==> src/rtl/sw_pkg.sv <==
// sw_pkg: shared definitions for the Smith-Waterman array sequencer.
//   BASE_A/C/G/T    - 2-bit nucleotide encoding used on read/reference buses
//   SW_SCORE_W      - default width of the V/F score buses
//   sw_ctrl_state_t - sequencer FSM states
package sw_pkg;

  localparam logic [1:0] BASE_A = 2'b00;
  localparam logic [1:0] BASE_C = 2'b01;
  localparam logic [1:0] BASE_G = 2'b10;
  localparam logic [1:0] BASE_T = 2'b11;

  localparam int SW_SCORE_W = 10;

  typedef enum logic [2:0] {
    ST_IDLE   = 3'd0,
    ST_LOAD   = 3'd1,
    ST_STREAM = 3'd2,
    ST_DRAIN  = 3'd3,
    ST_DONE   = 3'd4
  } sw_ctrl_state_t;

endpackage

==> src/rtl/sw_array_ctrl_if.sv <==
// sw_array_ctrl_if: bundles the host job/stream handshakes, the PE-array
// drive/return signals and the result outputs of sw_array_ctrl.
//   slave  modport - the sequencer (drives busy/done/ready/arr_*/results)
//   master modport - the environment (host sources and the PE array)
// Optional macro SW_CTRL_CYCLE_CNT_EN adds the 32-bit cycle_cnt result.
interface sw_array_ctrl_if #(
  parameter int SCORE_W = 10,
  parameter int POS_W   = 16
);

  logic               start;
  logic               busy;
  logic               done;
  logic [1:0]         read_base;
  logic               read_valid;
  logic               read_ready;
  logic [1:0]         ref_base;
  logic               ref_valid;
  logic               ref_last;
  logic               ref_ready;
  logic               arr_en;
  logic [1:0]         arr_s;
  logic               arr_store_s;
  logic [1:0]         arr_t;
  logic               arr_init;
  logic [SCORE_W-1:0] arr_v;
  logic [SCORE_W-1:0] arr_f;
  logic [SCORE_W-1:0] arr_v_last;
  logic               arr_init_last;
  logic [SCORE_W-1:0] best_score;
  logic [POS_W-1:0]   best_pos;
  logic               result_valid;
`ifdef SW_CTRL_CYCLE_CNT_EN
  logic [31:0]        cycle_cnt;
`endif

  modport slave (
`ifdef SW_CTRL_CYCLE_CNT_EN
    output cycle_cnt,
`endif
    input  start, read_base, read_valid, ref_base, ref_valid, ref_last,
    input  arr_v_last, arr_init_last,
    output busy, done, read_ready, ref_ready,
    output arr_en, arr_s, arr_store_s, arr_t, arr_init, arr_v, arr_f,
    output best_score, best_pos, result_valid
  );

  modport master (
`ifdef SW_CTRL_CYCLE_CNT_EN
    input  cycle_cnt,
`endif
    output start, read_base, read_valid, ref_base, ref_valid, ref_last,
    output arr_v_last, arr_init_last,
    input  busy, done, read_ready, ref_ready,
    input  arr_en, arr_s, arr_store_s, arr_t, arr_init, arr_v, arr_f,
    input  best_score, best_pos, result_valid
  );

endinterface

==> src/rtl/sw_max_tracker.sv <==
// sw_max_tracker: running maximum of the last-PE score stream.
//   clk, rst     - clock, asynchronous active-high reset
//   clear_i      - zero best score, best position and output index
//   sample_i     - a valid column score is present on score_i
//   score_i      - V_out of the last PE (unsigned)
//   best_score_o - largest score sampled since clear
//   best_pos_o   - output index at which best_score_o first appeared
//   out_cnt_o    - number of samples since clear (saturating)
module sw_max_tracker
  import sw_pkg::*;
#(
  parameter int SCORE_W = SW_SCORE_W,
  parameter int POS_W   = 16
) (
  input  logic               clk,
  input  logic               rst,
  input  logic               clear_i,
  input  logic               sample_i,
  input  logic [SCORE_W-1:0] score_i,
  output logic [SCORE_W-1:0] best_score_o,
  output logic [POS_W-1:0]   best_pos_o,
  output logic [POS_W-1:0]   out_cnt_o
);

  logic [SCORE_W-1:0] best_q, best_d;
  logic [POS_W-1:0]   pos_q, pos_d;
  logic [POS_W-1:0]   cnt_q, cnt_d;

  // Next-state: strict compare keeps the earliest index on ties.
  always_comb begin
    best_d = best_q;
    pos_d  = pos_q;
    cnt_d  = cnt_q;
    if (clear_i) begin
      best_d = '0;
      pos_d  = '0;
      cnt_d  = '0;
    end else if (sample_i) begin
      if (score_i > best_q) begin
        best_d = score_i;
        pos_d  = cnt_q;
      end else begin
        best_d = best_q;
      end
      if (cnt_q != {POS_W{1'b1}}) begin
        cnt_d = cnt_q + POS_W'(1);
      end else begin
        cnt_d = cnt_q;
      end
    end else begin
      cnt_d = cnt_q;
    end
  end

  // Tracker state registers.
  always_ff @(posedge clk or posedge rst) begin
    if (rst) begin
      best_q <= '0;
      pos_q  <= '0;
      cnt_q  <= '0;
    end else begin
      best_q <= best_d;
      pos_q  <= pos_d;
      cnt_q  <= cnt_d;
    end
  end

  assign best_score_o = best_q;
  assign best_pos_o   = pos_q;
  assign out_cnt_o    = cnt_q;

endmodule

==> src/rtl/sw_array_ctrl.sv <==
// sw_array_ctrl: sequencer for a linear chain of NUM_PE Smith-Waterman PEs.
// Loads a short read, streams a reference with ready/valid backpressure,
// drains the chain and reports the best last-PE score and its position.
//   clk, rst - clock, asynchronous active-high reset
//   bus      - sw_array_ctrl_if.slave: start/busy/done, read and reference
//              streams, PE0 drive (arr_*), last-PE return, results
// Optional macro SW_CTRL_CYCLE_CNT_EN adds bus.cycle_cnt (start..done cycles).
module sw_array_ctrl
  import sw_pkg::*;
#(
  parameter int NUM_PE  = 8,
  parameter int SCORE_W = SW_SCORE_W,
  parameter int POS_W   = 16,
  parameter int F_BOUND = 0
) (
  input logic            clk,
  input logic            rst,
  sw_array_ctrl_if.slave bus
);

  localparam int LD_W = (NUM_PE > 1) ? $clog2(NUM_PE) : 1;

  sw_ctrl_state_t   state_q, state_d;
  logic [LD_W-1:0]  ld_cnt_q, ld_cnt_d;
  logic [POS_W-1:0] in_cnt_q, in_cnt_d;
  logic             busy_q, done_q, result_valid_q;

  logic             start_acc_s, finish_s, sample_s;
  logic             read_ready_s, ref_ready_s;
  logic             arr_en_s, arr_store_s_s, arr_init_s;
  logic [1:0]       arr_s_s, arr_t_s;
  logic [POS_W-1:0] out_cnt_s;

  // FSM next state and per-cycle array drive.
  always_comb begin
    state_d       = state_q;
    ld_cnt_d      = ld_cnt_q;
    in_cnt_d      = in_cnt_q;
    start_acc_s   = 1'b0;
    read_ready_s  = 1'b0;
    ref_ready_s   = 1'b0;
    arr_en_s      = 1'b0;
    arr_s_s       = 2'b00;
    arr_store_s_s = 1'b0;
    arr_t_s       = 2'b00;
    arr_init_s    = 1'b0;
    case (state_q)
      ST_IDLE: begin
        if (bus.start) begin
          start_acc_s = 1'b1;
          state_d     = ST_LOAD;
          ld_cnt_d    = '0;
          in_cnt_d    = '0;
        end else begin
          state_d = ST_IDLE;
        end
      end
      ST_LOAD: begin
        read_ready_s = 1'b1;
        if (bus.read_valid) begin
          arr_en_s      = 1'b1;
          arr_store_s_s = 1'b1;
          arr_s_s       = bus.read_base;
          if (ld_cnt_q == LD_W'(NUM_PE - 1)) begin
            state_d  = ST_STREAM;
            ld_cnt_d = '0;
          end else begin
            ld_cnt_d = ld_cnt_q + LD_W'(1);
          end
        end else begin
          arr_en_s = 1'b0;
        end
      end
      ST_STREAM: begin
        ref_ready_s = 1'b1;
        // No handshake leaves arr_en low so the chain holds its columns.
        if (bus.ref_valid) begin
          arr_en_s   = 1'b1;
          arr_init_s = 1'b1;
          arr_t_s    = bus.ref_base;
          if (in_cnt_q != {POS_W{1'b1}}) begin
            in_cnt_d = in_cnt_q + POS_W'(1);
          end else begin
            in_cnt_d = in_cnt_q;
          end
          // Reaching the all-ones column count ends the stream like ref_last.
          if (bus.ref_last || (in_cnt_d == {POS_W{1'b1}})) begin
            state_d = ST_DRAIN;
          end else begin
            state_d = ST_STREAM;
          end
        end else begin
          arr_en_s = 1'b0;
        end
      end
      ST_DRAIN: begin
        arr_en_s = 1'b1;
        if (out_cnt_s == in_cnt_q) begin
          state_d = ST_DONE;
        end else begin
          state_d = ST_DRAIN;
        end
      end
      ST_DONE: begin
        state_d = ST_IDLE;
      end
      default: begin
        state_d = ST_IDLE;
      end
    endcase
  end

  assign finish_s = (state_q == ST_DRAIN) && (state_d == ST_DONE);

  // Last-PE output is a real column only while enabled; once every column
  // has been counted, further drain cycles are ignored.
  assign sample_s = arr_en_s && bus.arr_init_last &&
                    ((state_q == ST_STREAM) ||
                     ((state_q == ST_DRAIN) && (out_cnt_s != in_cnt_q)));

  // FSM state, counters and status flags.
  always_ff @(posedge clk or posedge rst) begin
    if (rst) begin
      state_q        <= ST_IDLE;
      ld_cnt_q       <= '0;
      in_cnt_q       <= '0;
      busy_q         <= 1'b0;
      done_q         <= 1'b0;
      result_valid_q <= 1'b0;
    end else begin
      state_q  <= state_d;
      ld_cnt_q <= ld_cnt_d;
      in_cnt_q <= in_cnt_d;
      done_q   <= finish_s;
      if (start_acc_s) begin
        busy_q         <= 1'b1;
        result_valid_q <= 1'b0;
      end else if (finish_s) begin
        busy_q         <= 1'b0;
        result_valid_q <= 1'b1;
      end else begin
        busy_q         <= busy_q;
        result_valid_q <= result_valid_q;
      end
    end
  end

  sw_max_tracker #(
    .SCORE_W (SCORE_W),
    .POS_W   (POS_W)
  ) u_max_tracker (
    .clk          (clk),
    .rst          (rst),
    .clear_i      (start_acc_s),
    .sample_i     (sample_s),
    .score_i      (bus.arr_v_last),
    .best_score_o (bus.best_score),
    .best_pos_o   (bus.best_pos),
    .out_cnt_o    (out_cnt_s)
  );

`ifdef SW_CTRL_CYCLE_CNT_EN
  logic [31:0] cyc_q;

  // Job length: the start cycle counts as 1, then every cycle through DONE.
  always_ff @(posedge clk or posedge rst) begin
    if (rst) begin
      cyc_q <= 32'd0;
    end else if (start_acc_s) begin
      cyc_q <= 32'd1;
    end else if ((state_q != ST_IDLE) && (cyc_q != 32'hFFFF_FFFF)) begin
      cyc_q <= cyc_q + 32'd1;
    end else begin
      cyc_q <= cyc_q;
    end
  end

  assign bus.cycle_cnt = cyc_q;
`endif

  assign bus.busy         = busy_q;
  assign bus.done         = done_q;
  assign bus.result_valid = result_valid_q;
  assign bus.read_ready   = read_ready_s;
  assign bus.ref_ready    = ref_ready_s;
  assign bus.arr_en       = arr_en_s;
  assign bus.arr_s        = arr_s_s;
  assign bus.arr_store_s  = arr_store_s_s;
  assign bus.arr_t        = arr_t_s;
  assign bus.arr_init     = arr_init_s;
  assign bus.arr_v        = '0;
  assign bus.arr_f        = SCORE_W'(F_BOUND);

endmodule

==> src/flat_wrapper.sv <==
// flat-port wrapper written by rule: the top's interface ports become plain ports
module sw_array_ctrl_flat import sw_pkg::*;
#(
  parameter int NUM_PE  = 8,
  parameter int SCORE_W = SW_SCORE_W,
  parameter int POS_W   = 16,
  parameter int F_BOUND = 0
)
  (clk, rst, bus_start, bus_read_base, bus_read_valid, bus_ref_base, bus_ref_valid, bus_ref_last, bus_arr_v_last, bus_arr_init_last, bus_busy, bus_done, bus_read_ready, bus_ref_ready, bus_arr_en, bus_arr_s, bus_arr_store_s, bus_arr_t, bus_arr_init, bus_arr_v, bus_arr_f, bus_best_score, bus_best_pos, bus_result_valid);
  sw_array_ctrl_if #(.SCORE_W(SCORE_W), .POS_W(POS_W)) bus_i ();
  input logic clk;
  input logic rst;
  input wire logic [$bits(bus_i.start)-1:0] bus_start;
  input wire logic [$bits(bus_i.read_base)-1:0] bus_read_base;
  input wire logic [$bits(bus_i.read_valid)-1:0] bus_read_valid;
  input wire logic [$bits(bus_i.ref_base)-1:0] bus_ref_base;
  input wire logic [$bits(bus_i.ref_valid)-1:0] bus_ref_valid;
  input wire logic [$bits(bus_i.ref_last)-1:0] bus_ref_last;
  input wire logic [$bits(bus_i.arr_v_last)-1:0] bus_arr_v_last;
  input wire logic [$bits(bus_i.arr_init_last)-1:0] bus_arr_init_last;
  output wire logic [$bits(bus_i.busy)-1:0] bus_busy;
  output wire logic [$bits(bus_i.done)-1:0] bus_done;
  output wire logic [$bits(bus_i.read_ready)-1:0] bus_read_ready;
  output wire logic [$bits(bus_i.ref_ready)-1:0] bus_ref_ready;
  output wire logic [$bits(bus_i.arr_en)-1:0] bus_arr_en;
  output wire logic [$bits(bus_i.arr_s)-1:0] bus_arr_s;
  output wire logic [$bits(bus_i.arr_store_s)-1:0] bus_arr_store_s;
  output wire logic [$bits(bus_i.arr_t)-1:0] bus_arr_t;
  output wire logic [$bits(bus_i.arr_init)-1:0] bus_arr_init;
  output wire logic [$bits(bus_i.arr_v)-1:0] bus_arr_v;
  output wire logic [$bits(bus_i.arr_f)-1:0] bus_arr_f;
  output wire logic [$bits(bus_i.best_score)-1:0] bus_best_score;
  output wire logic [$bits(bus_i.best_pos)-1:0] bus_best_pos;
  output wire logic [$bits(bus_i.result_valid)-1:0] bus_result_valid;
  assign bus_i.start = bus_start;
  assign bus_i.read_base = bus_read_base;
  assign bus_i.read_valid = bus_read_valid;
  assign bus_i.ref_base = bus_ref_base;
  assign bus_i.ref_valid = bus_ref_valid;
  assign bus_i.ref_last = bus_ref_last;
  assign bus_i.arr_v_last = bus_arr_v_last;
  assign bus_i.arr_init_last = bus_arr_init_last;
  assign bus_busy = bus_i.busy;
  assign bus_done = bus_i.done;
  assign bus_read_ready = bus_i.read_ready;
  assign bus_ref_ready = bus_i.ref_ready;
  assign bus_arr_en = bus_i.arr_en;
  assign bus_arr_s = bus_i.arr_s;
  assign bus_arr_store_s = bus_i.arr_store_s;
  assign bus_arr_t = bus_i.arr_t;
  assign bus_arr_init = bus_i.arr_init;
  assign bus_arr_v = bus_i.arr_v;
  assign bus_arr_f = bus_i.arr_f;
  assign bus_best_score = bus_i.best_score;
  assign bus_best_pos = bus_i.best_pos;
  assign bus_result_valid = bus_i.result_valid;
  sw_array_ctrl #(.NUM_PE(NUM_PE), .SCORE_W(SCORE_W), .POS_W(POS_W), .F_BOUND(F_BOUND)) u_core (.clk(clk), .rst(rst), .bus(bus_i));
endmodule
==> config.mk <==
export PLATFORM = asap7
export DESIGN_NAME = sw_array_ctrl_flat
export DESIGN_NICKNAME = d
export VERILOG_FILES = /design/src/rtl/sw_pkg.sv /design/src/rtl/sw_array_ctrl_if.sv /design/src/rtl/sw_max_tracker.sv /design/src/rtl/sw_array_ctrl.sv /design/src/flat_wrapper.sv
export SDC_FILE = /design/constraint.sdc
export NUM_CORES = 1
export LEC_CHECK = 0
export BUFFER_PORTS_ARGS = -buffer_cell BUFx2_ASAP7_75t_R
export CORE_AREA = 1 1 12.4 12.6
export CORNER = BC
export CTS_CLUSTER_DIAMETER = 5
export DETAILED_ROUTE_END_ITERATION = 8
export DIE_AREA = 0 0 13.4 13.6
export PLACE_DENSITY = 0.72
export REMOVE_ABC_BUFFERS = 1
export SYNTH_ARGS = -nofsm -noshare
export SYNTH_HDL_FRONTEND = slang
export SYNTH_HIERARCHICAL = 1
export SYNTH_MINIMUM_KEEP_SIZE = 0
export SYNTH_SLANG_ARGS = --single-unit
==> constraint.sdc <==
# times in ps, capacitances in fF
create_clock -name clk -period 910 [get_ports clk]
set_input_delay 91 -clock clk [delete_from_list [all_inputs] [get_ports clk]]
set_output_delay 91 -clock clk [all_outputs]
set_load 0.5 [all_outputs]
==> results of run 1 <==
-- synth_stat cells, drive strengths merged, types with 3 or more instances --
master	number	area, um^2
AND2	24	2.22
AND3	22	1.98
AND4	4	0.408
AO21	19	1.66
AO32	3	0.350
AOI21	7	0.816
BUF	44	3.99
DFFASRHQN	66	25.0
INV	67	2.97
NAND2	26	2.33
NOR2	18	1.57
NOR3	3	0.481
OA21	21	2.14
OA211	25	2.92
OA31	4	0.875
OAI21	15	1.75
OR2	13	1.20
OR3	26	2.32
OR4	14	1.44
OR5	7	0.831
XNOR2	32	5.18
-- per-stage QoR --
step	hold WS [ps]	utilization [%]
after detailed placement	48.3	54.4
after CTS	48.5	55.8
final	48.3	55.8
after global placement	48.0	54.4
after floorplan	44.4	-
after global routing	49.8	55.8
-- registers in the layout (all words and copies together) (netlist names) --
name                               cells
u_core/bus.busy                        1
u_core/u_max_tracker/best_score_o     10
u_core/ld_cnt_q                        3
u_core/bus.result_valid                1
u_core/bus.done                        1
u_core/u_max_tracker/best_pos_o       16
u_core/in_cnt_q                       16
u_core/u_max_tracker/out_cnt_o        16
u_core/state_q                         2
-- logic make-up (layout without fill, tap and decap cells) --
| logic type | count (synthesis) | count (layout) |
|---|---|---|
| DFF | 66 | 66 |
| xor gates and xnor gates | 32 | 32 |
| AOI/OAI and AO/OA | 100 | 100 |
| buffers and inverters | 111 | 141 |
| other | 3 | 86 |
| and+or+nand+nor | 158 | 158 |
-- layer usage --
metal	track usage, %	wire length (um)
M7	0	0
M4	2.35	101
M3	17.9	614
M6	0	0
M5	3.36	44
M2	17.0	431
-- power by group through the flow --
stage / clock (mW) / sequential (mW) / combinational (mW)
2_1_floorplan: 0 / 0.0764 / 0.0419
3_3_place_gp: 0 / 0.0768 / 0.0550
3_5_place_dp: 0 / 0.0769 / 0.0560
4_1_cts: 0.0851 / 0.0751 / 0.0560
5_1_grt: 0.0880 / 0.0755 / 0.0588
6_report: 0.0842 / 0.0751 / 0.0559
-- path summary, 6_finish.rpt --
kind,startpoint,to,cells after the start
max in group asynchronous,rst,u_core/u_max_tracker/out_cnt_o[10],2
max,u_core/state_q[1],u_core/u_max_tracker/best_score_o[8],10
min reg2reg,u_core/u_max_tracker/out_cnt_o[15],u_core/u_max_tracker/out_cnt_o[15],1
min,u_core/u_max_tracker/out_cnt_o[15],u_core/u_max_tracker/out_cnt_o[15],1
min in group asynchronous,rst,u_core/bus.busy,2
max reg2reg,u_core/state_q[1],u_core/u_max_tracker/best_score_o[8],10
-- area by class of cell --
type,instances,area [um^2]
Clock buffer,13,1.53
Clock inverter,3,0.248
Fill cell,685,56.9
Inverter,67,2.97
Multi-Input combinational cell,290,31.5
Sequential cell,66,25.0
Tap cell,84,2.45
Tie cell,86,3.76
Timing Repair Buffer,58,4.23
-- worst max-delay path: cells and delay by family, from the launching register on --
| family | cells | cell delay [ps] |
|---|---|---|
| buf+inv | 2 | 42 |
| simple gates | 5 | 155 |
| flops | 1 | 47 |
| compound gates | 3 | 122 |
==> results.ini, run 1 <==
[worst_hold_path]
hold_class=reg2reg

[place]
place_area_um2=69.9
dpl.cell_count=651
place_ws_ps=510
hpwl_um=886
portBuffers=58
gp_congestion=0.550

[synth]
synthDistinctLibCells=42
synth_top_flop_cell=DFFASRHQNx1
synth_xor_area_share_pct=8.13
synth-seq-cells=66
ys_async_sr_fraction_pct=100
yosysWarnings=34
synth_area_um2=63.6
ys_seq_area_share_pct=39.3
netlist_instances=470
synth_compound_area_share_pct=18.0
synth-simple-area-share_pct=23.4
syn_avg_cell_area_um2=0.135
synth_fa_ha_area_share_pct=0
synth_comb_area_leader=simple AND/OR/NAND/NOR gates

[timing]
rsz0062_at_grt=false
hold_viol_final=0
fmax_mhz=2540
setup_ws_ps=516
min_period_ps=394
fin_crit_sh_pct=43.3
fin_skew_ps=2.95
setup-tns-final_ps=0
setup_viol=0
relSlewSlack_pct=18.2
worstMarginPinSlew_ps=262
slew_violations=0

[run]
drv_cap=0

[clock_network]
cts_setup_buffers=0
cts_max_level=3
cts_tree=built
ctsLongestPathBuffers=2
clock_latency_ps=47
cts_sinks=66
clk_pin_slew_worst_paths_ps=17
ctsHoldBuffers=0
cts_buffers=9
postCtsResizedCells=0
cts-root-buf=BUFx4

[setup_path]
crit_chain=INVx1, AND3x1, NAND2x1, INVx4, OR3x1, AND3x1, OA31x2, OA31x2, AND2x2, OA21x2
crit_fanout=52
critical_path_required_ps=943
reg2reg_slack_ps=516
critPathLaunchType=register
critPathKind=reg2reg
cpMaxStageDelayCell=OA31x2
worstPathArrival_ps=427
cp-end-kind=register
cpPeakStageDelay_ps=82

[global_routing]
grt_usage_pct=8.33
grt_max_degree=53
grt_pass1_vias=4229
grt-ovfl-total=0
grt_pass1_wl_um=1940

[finish]
finalNetCount=599
final_cell_mix=INVx1, DFFASRHQNx1, TIEHIx1, BUFx2, XNOR2x2
syn_to_final_growth_pct=12.7
stdcell_count=667
drive_above_1_share_pct=34.6
antenna_cells=0
final_area_um2=71.7

[routing]
drt_iter0_drc=149
ant_nets=0
vias_per_cell=6.66
finalWirelength_um=1190
first_pass_iters=3
drcViolationCount=0
num_vias=4439
route.detailed.wl_per_inst_um=1.79

[status]
status=completed

[floorplanning]
chipHeight_um=13.6
start_util_pct=49.5
core_area_um2=129
rows=42
die_x_um=13.4
num_io_pins=79
die_area_um2=182

[pwr]
p_switching_mw=0.0796
leakagePower_nw=38.5
switching_share_pct=37.0
sequentialPowerShare_pct=34.9
ir_worst_vdd_mv=0.977
power.internal_mw=0.136
power_frac_comb_pct=26.0
finalPower_mw=0.215
powerDensity_nw_per_um2=3000
p_clk_share_pct=39.1

(Power assumes the default switching activity.)
==> run 2, diff against run 1 <==
- PLACE_DENSITY: 0.72 -> 0.75
- clock period: 910 -> 350 ps (I/O delays scaled with it)
==> run 2 against run 1 <==
  * Highest routed layer unchanged
  * Critical path type unchanged
  * Critical path depth grew 1
  * Largest power group unchanged
  * Combinational power grew to 2.7 times the previous value
  * Clock power grew to 2.7 times the previous value
  * Final cell count grew 2.4%
  * Design area grew 2.2%
==> results.ini, run 2 (synthesis gave the netlist of run 1 again) <==
[setup_path]
cp-end-kind=register
worstPathArrival_ps=363  ; -64 ps
critPathKind=reg2reg
critical_path_required_ps=383  ; -561 ps
critPathLaunchType=register
cp.buffers_inverters=1  ; -1
crit_chain=INVx1, XNOR2x2, OR4x1, OR5x1, OA31x2, OR2x2, AND3x1, OA31x2, NAND2x1, XNOR2x2, AND2x2
cpPeakStageDelay_ps=53  ; -29 ps
crit_fanout=18  ; -65%
cpMaxStageDelayCell=DFFASRHQNx1
path_delay_family=simple AND/OR/NAND/NOR gates

[worst_hold_path]
hold_class=in2async

[routing]
ant_nets=0  ; unchanged
num_vias=4511  ; +1.6%
first_pass_iters=4  ; +1
highest_layer=M5
drt_iter0_drc=161  ; +8.1%
dr_wl_m3_um=596  ; -2.9%
vias_per_cell=6.60  ; -0.76%
drcViolationCount=0  ; unchanged
wl_m4_um=100  ; -0.99%
route.detailed.wl_per_inst_um=1.75  ; -1.9%
wl_m2_um=451  ; +4.6%
finalWirelength_um=1200  ; +0.42%

[finish]
final_area_um2=73.3  ; +2.2%
multi_input_area_um2=31.5  ; unchanged
fill_cells=677  ; -1.2%
drive_above_1_share_pct=36.4  ; +1.7 points
finalNetCount=615  ; +2.7%
regArea_um2=25.0  ; unchanged
antenna_cells=0  ; unchanged
syn_to_final_growth_pct=15.1
final_cell_mix=INVx1, DFFASRHQNx1, TIEHIx1, BUFx2, XNOR2x2

[timing]
min_period_ps=331  ; -63.2 ps
setup-tns-final_ps=0  ; unchanged
hold_viol_final=0  ; unchanged
fmax_mhz=3020  ; +19%
rsz0062_at_grt=false
setup_viol=0  ; unchanged
worstMarginPinSlew_ps=155  ; -107 ps
fin_crit_sh_pct=94.5  ; +51 points
slew_violations=0  ; unchanged
fin_skew_ps=3.02  ; +0.0719 ps
relSlewSlack_pct=51.6  ; +33 points
setup_ws_ps=19.3  ; -497 ps

[place]
place_area_um2=71.4  ; +2.1%
hpwl_um=928  ; +4.7%
portBuffers=58  ; unchanged
gp_congestion=0.566  ; +2.9%
place_ws_ps=25.5  ; -484 ps

[floorplanning]
die_x_um=13.4  ; unchanged
die_area_um2=182  ; unchanged
start_util_pct=49.5  ; unchanged
chipHeight_um=13.6  ; unchanged
num_io_pins=79  ; unchanged
rows=42  ; unchanged
core_area_um2=129  ; unchanged

[clock_network]
cts_buffers=9  ; unchanged
cts_sinks=66  ; unchanged
clock_latency_ps=46  ; about the same
ctsHoldBuffers=0  ; unchanged
postCtsResizedCells=0  ; unchanged
cts_tree=built
cts_setup_buffers=0  ; unchanged
cts-root-buf=BUFx4
ctsLongestPathBuffers=2  ; unchanged
cts_max_level=3  ; unchanged
clk_pin_slew_worst_paths_ps=17  ; about the same

[global_routing]
grt_usage_pct=8.25  ; -0.075 points
grt_pass1_vias=4165  ; -1.5%
grt-ovfl-total=0  ; unchanged
grt_pass1_wl_um=1940  ; -0.21%
grt_max_degree=34  ; -36%

[pwr]
ir_worst_vdd_mv=3.02  ; +210%
powerDensity_nw_per_um2=7780  ; +160%
leakagePower_nw=40.9  ; +6.1%
finalPower_mw=0.570  ; +160%

[status]
status=completed

[run]
drv_cap=0  ; unchanged

## run 2: cell types whose count changed in the layout (fill, tap and decap cells not counted), sizes merged
cell / delta
BUF: +16
## run 2: area by class of cell
| type | instances | share of cell area, % |
|---|---|---|
| repair buffers | 74 | 7.76 |
| flip-flops and latches | 66 | 34.1 |
| well taps | 84 | 3.34 |
| tie cells | 86 | 5.13 |
| inverters | 67 | 4.06 |
| clock buffers | 13 | 2.23 |
| clock inverters | 3 | 0.318 |
| multi-input cells | 290 | 43.0 |
## run 2: layer usage
metal | global-route usage [%] | up-vias
M1 | - | 1710
M2 | 18.4 | 2484
M3 | 16.5 | 268
M4 | 2.33 | 49
M5 | 3.17 | 0
M6 | 0 | 0
M7 | 0 | -
## run 2: worst reg2reg max path, stage by stage, from the launching register on
cell and delay (ps):
DFFASRHQNx1 53, INVx1 16, XNOR2x2 26, OR4x1 24
OR5x1 31, OA31x2 21, OR2x2 18, AND3x1 20
OA31x2 46, NAND2x1 25, XNOR2x2 24, AND2x2 14
## run 2: worst paths after layout
kind,depth (start not counted),start,to,slack (ps)
hold reg to reg,2,u_core/bus.busy,u_core/bus.busy,49
setup reg to reg,11,u_core/u_max_tracker/out_cnt_o[6],u_core/u_max_tracker/out_cnt_o[4],19
min in group clk,3,bus_read_valid,u_core/ld_cnt_q[0],14
setup / recovery,11,u_core/u_max_tracker/out_cnt_o[6],u_core/u_max_tracker/out_cnt_o[4],19
hold / removal,2,rst,u_core/u_max_tracker/out_cnt_o[1],13
max in group asynchronous,3,rst,u_core/u_max_tracker/best_pos_o[11],262
## run 2: report_power, final
part	total [mW]	internal, mW	switching [mW]
Sequential	0.195	0.183	0.0125
Combinational	0.149	0.0617	0.0877
Clock	0.225	0.120	0.104
Total	0.570	0.365	0.205
## run 2: metrics by stage
| stage | hold WS (ps) | utilization (%) | std cells |
|---|---|---|---|
| 2_1_floorplan | 43.8 | - | 509 |
| 3_3_place_gp | 48.3 | 55.5 | 667 |
| 3_5_place_dp | 48.2 | 55.5 | 667 |
| 4_1_cts | 12.2 | 57.0 | 683 |
| 5_1_grt | 12.1 | 57.0 | 683 |
| 6_report | 13.0 | 57.0 | 683 |
==> run 3, diff against run 2 <==
- RECOVER_POWER: default -> 100
==> run 3 against run 2 <==
  * Setup slack got worse by 0.11 ps
  * Critical path depth unchanged
  * Sequential power about the same
  * First-iteration DRC count decreased by 17%
  * Total power decreased by 0.19%
  * Worst hold slack got worse by 0.47 ps
  * Maximum frequency about the same
  * Clock power about the same
  * Critical path type unchanged
  * Critical endpoint unchanged
  * Largest cell class unchanged
  * Highest routed layer unchanged
==> results.ini, run 3 (synthesis gave the netlist of run 1 again) <==
[timing]
relSlewSlack_pct=51.7  ; +0.083 points
min_period_ps=331  ; +0.114 ps
fin_skew_ps=2.85  ; -0.172 ps
fin_crit_sh_pct=94.5  ; about the same
hold_viol_final=0  ; unchanged
slew_violations=0  ; unchanged
setup_ws_ps=19.2  ; -0.114 ps
setup_viol=0  ; unchanged
fmax_mhz=3020  ; about the same
rsz0062_at_grt=false
worstMarginPinSlew_ps=155  ; -0.266 ps

[floorplanning]
die_area_um2=182  ; unchanged
num_io_pins=79  ; unchanged
rows=42  ; unchanged
die_x_um=13.4  ; unchanged
start_util_pct=49.5  ; unchanged
chipHeight_um=13.6  ; unchanged
core_area_um2=129  ; unchanged

[finish]
finalNetCount=615  ; unchanged
antenna_cells=0  ; unchanged
finish.utilization_pct=56.8  ; -0.12 points
syn_to_final_growth_pct=14.9
final_cell_mix=INVx1, DFFASRHQNx1, TIEHIx1, BUFx2, XNOR2x2
final_common_cell=INVx1
stdcell_count=683  ; unchanged
drive_above_1_share_pct=35.9  ; -0.50 points

[pwr]
leakagePower_nw=40.6  ; -0.69%
powerDensity_nw_per_um2=7780  ; about the same
ir_worst_vdd_mv=3.02  ; about the same

[setup_path]
ff2ff_path_depth=11  ; unchanged
reg2reg_to=u_core/u_max_tracker/out_cnt_o[4]
critPathLaunchType=register
critPathKind=reg2reg
crit_fanout=18  ; unchanged
worstPathArrival_ps=364  ; about the same
reg2reg_slack_ps=19  ; about the same
cp-end-kind=register
reg2reg_from=u_core/u_max_tracker/out_cnt_o[6]
critical_path_required_ps=383  ; about the same

[global_routing]
grt_pass1_vias=4165  ; unchanged
grt-ovfl-total=0  ; unchanged
grt_pass1_wl_um=1940  ; unchanged
grt_max_degree=34  ; unchanged
grt_usage_pct=8.25  ; unchanged

[clock_network]
clk_pin_slew_worst_paths_ps=16  ; about the same
ctsLongestPathBuffers=2  ; unchanged
clock_latency_ps=46  ; about the same
postCtsResizedCells=0  ; unchanged
cts_setup_buffers=0  ; unchanged
cts_sinks=66  ; unchanged
cts_max_level=3  ; unchanged
cts_buffers=9  ; unchanged
cts-root-buf=BUFx4
ctsHoldBuffers=0  ; unchanged
cts_tree=built

[routing]
route.detailed.wl_per_inst_um=1.76  ; +0.42%
num_vias=4504  ; -0.16%
vias_per_cell=6.59  ; -0.16%
drt_iter0_drc=133  ; -17%
ant_nets=0  ; unchanged
first_pass_iters=4  ; unchanged
finalWirelength_um=1200  ; +0.42%
drcViolationCount=0  ; unchanged

[status]
status=completed

[place]
place_ws_ps=25.5  ; unchanged
hpwl_um=928  ; unchanged
portBuffers=58  ; unchanged
gp_congestion=0.566  ; unchanged
dpl.cell_count=667  ; unchanged

[worst_hold_path]
hold_class=in2async

[run]
drv_cap=0  ; unchanged

## run 3: cell count changes in the layout (fill, tap and decap cells not counted)
cell,change
BUFx2,+3
BUFx3,-3
INVx1,+1
INVx4,-1
NAND2x1,+1
NAND2x2,-1
OR4x1,+1
OR4x2,-1
## run 3: worst max-delay path by stage
| stage | start | slack, ps | endpoint |
|---|---|---|---|
| floorplan | u_core/u_max_tracker/out_cnt_o[9] | -0.7 | u_core/u_max_tracker/best_pos_o[0] |
| global placement | u_core/u_max_tracker/out_cnt_o[6] | 28 | u_core/u_max_tracker/out_cnt_o[10] |
| detailed placement | u_core/u_max_tracker/out_cnt_o[6] | 25 | u_core/u_max_tracker/out_cnt_o[4] |
| CTS | u_core/u_max_tracker/out_cnt_o[6] | 21 | u_core/u_max_tracker/out_cnt_o[10] |
| global route | u_core/u_max_tracker/out_cnt_o[6] | 12 | u_core/u_max_tracker/out_cnt_o[4] |
| finish | u_core/u_max_tracker/out_cnt_o[6] | 19 | u_core/u_max_tracker/out_cnt_o[4] |
## run 3: cell type report
type | count | area, um^2
clock buffer | 13 | 1.63
sequential | 66 | 25.0
tap | 84 | 2.45
multi-input combinational | 290 | 31.4
timing repair buffer | 74 | 5.64
clock inverter | 3 | 0.233
inverter | 67 | 2.93
fill | 684 | 55.5
tie | 86 | 3.76
## run 3: metrics by stage
step	hold slack [ps]	instance area [um^2]	setup TNS [ps]	total power, mW
finish	12.5	73.1	0	0.569
global route	12.1	73.1	0	0.588
CTS	12.2	73.3	0	0.571
detailed placement	48.2	71.4	0	0.349
global placement	48.3	71.4	0	0.347
floorplan	43.8	63.3	-11.3	0.307
## run 3: critical path, stage by stage, from the launching register on
cell and delay [ps]:
DFFASRHQNx1 53, INVx1 15, XNOR2x2 26, OR4x1 24
OR5x1 31, OA31x2 21, OR2x2 18, AND3x1 20
OA31x2 46, NAND2x1 23, XNOR2x2 24, AND2x2 14
## run 3: layer usage
metal	GRT usage (%)	wire, um	up-vias
M2	18.4	459	2480
M1	-	-	1710
M5	3.17	48	0
M3	16.5	597	262
M4	2.33	96	52
M7	0	0	-
M6	0	0	0
## run 3: power by group
part | internal (mW) | leakage [nW] | switching (mW)
Clock | 0.120 | 1.50 | 0.104
Combinational | 0.0606 | 32.5 | 0.0875
Sequential | 0.183 | 6.64 | 0.0125
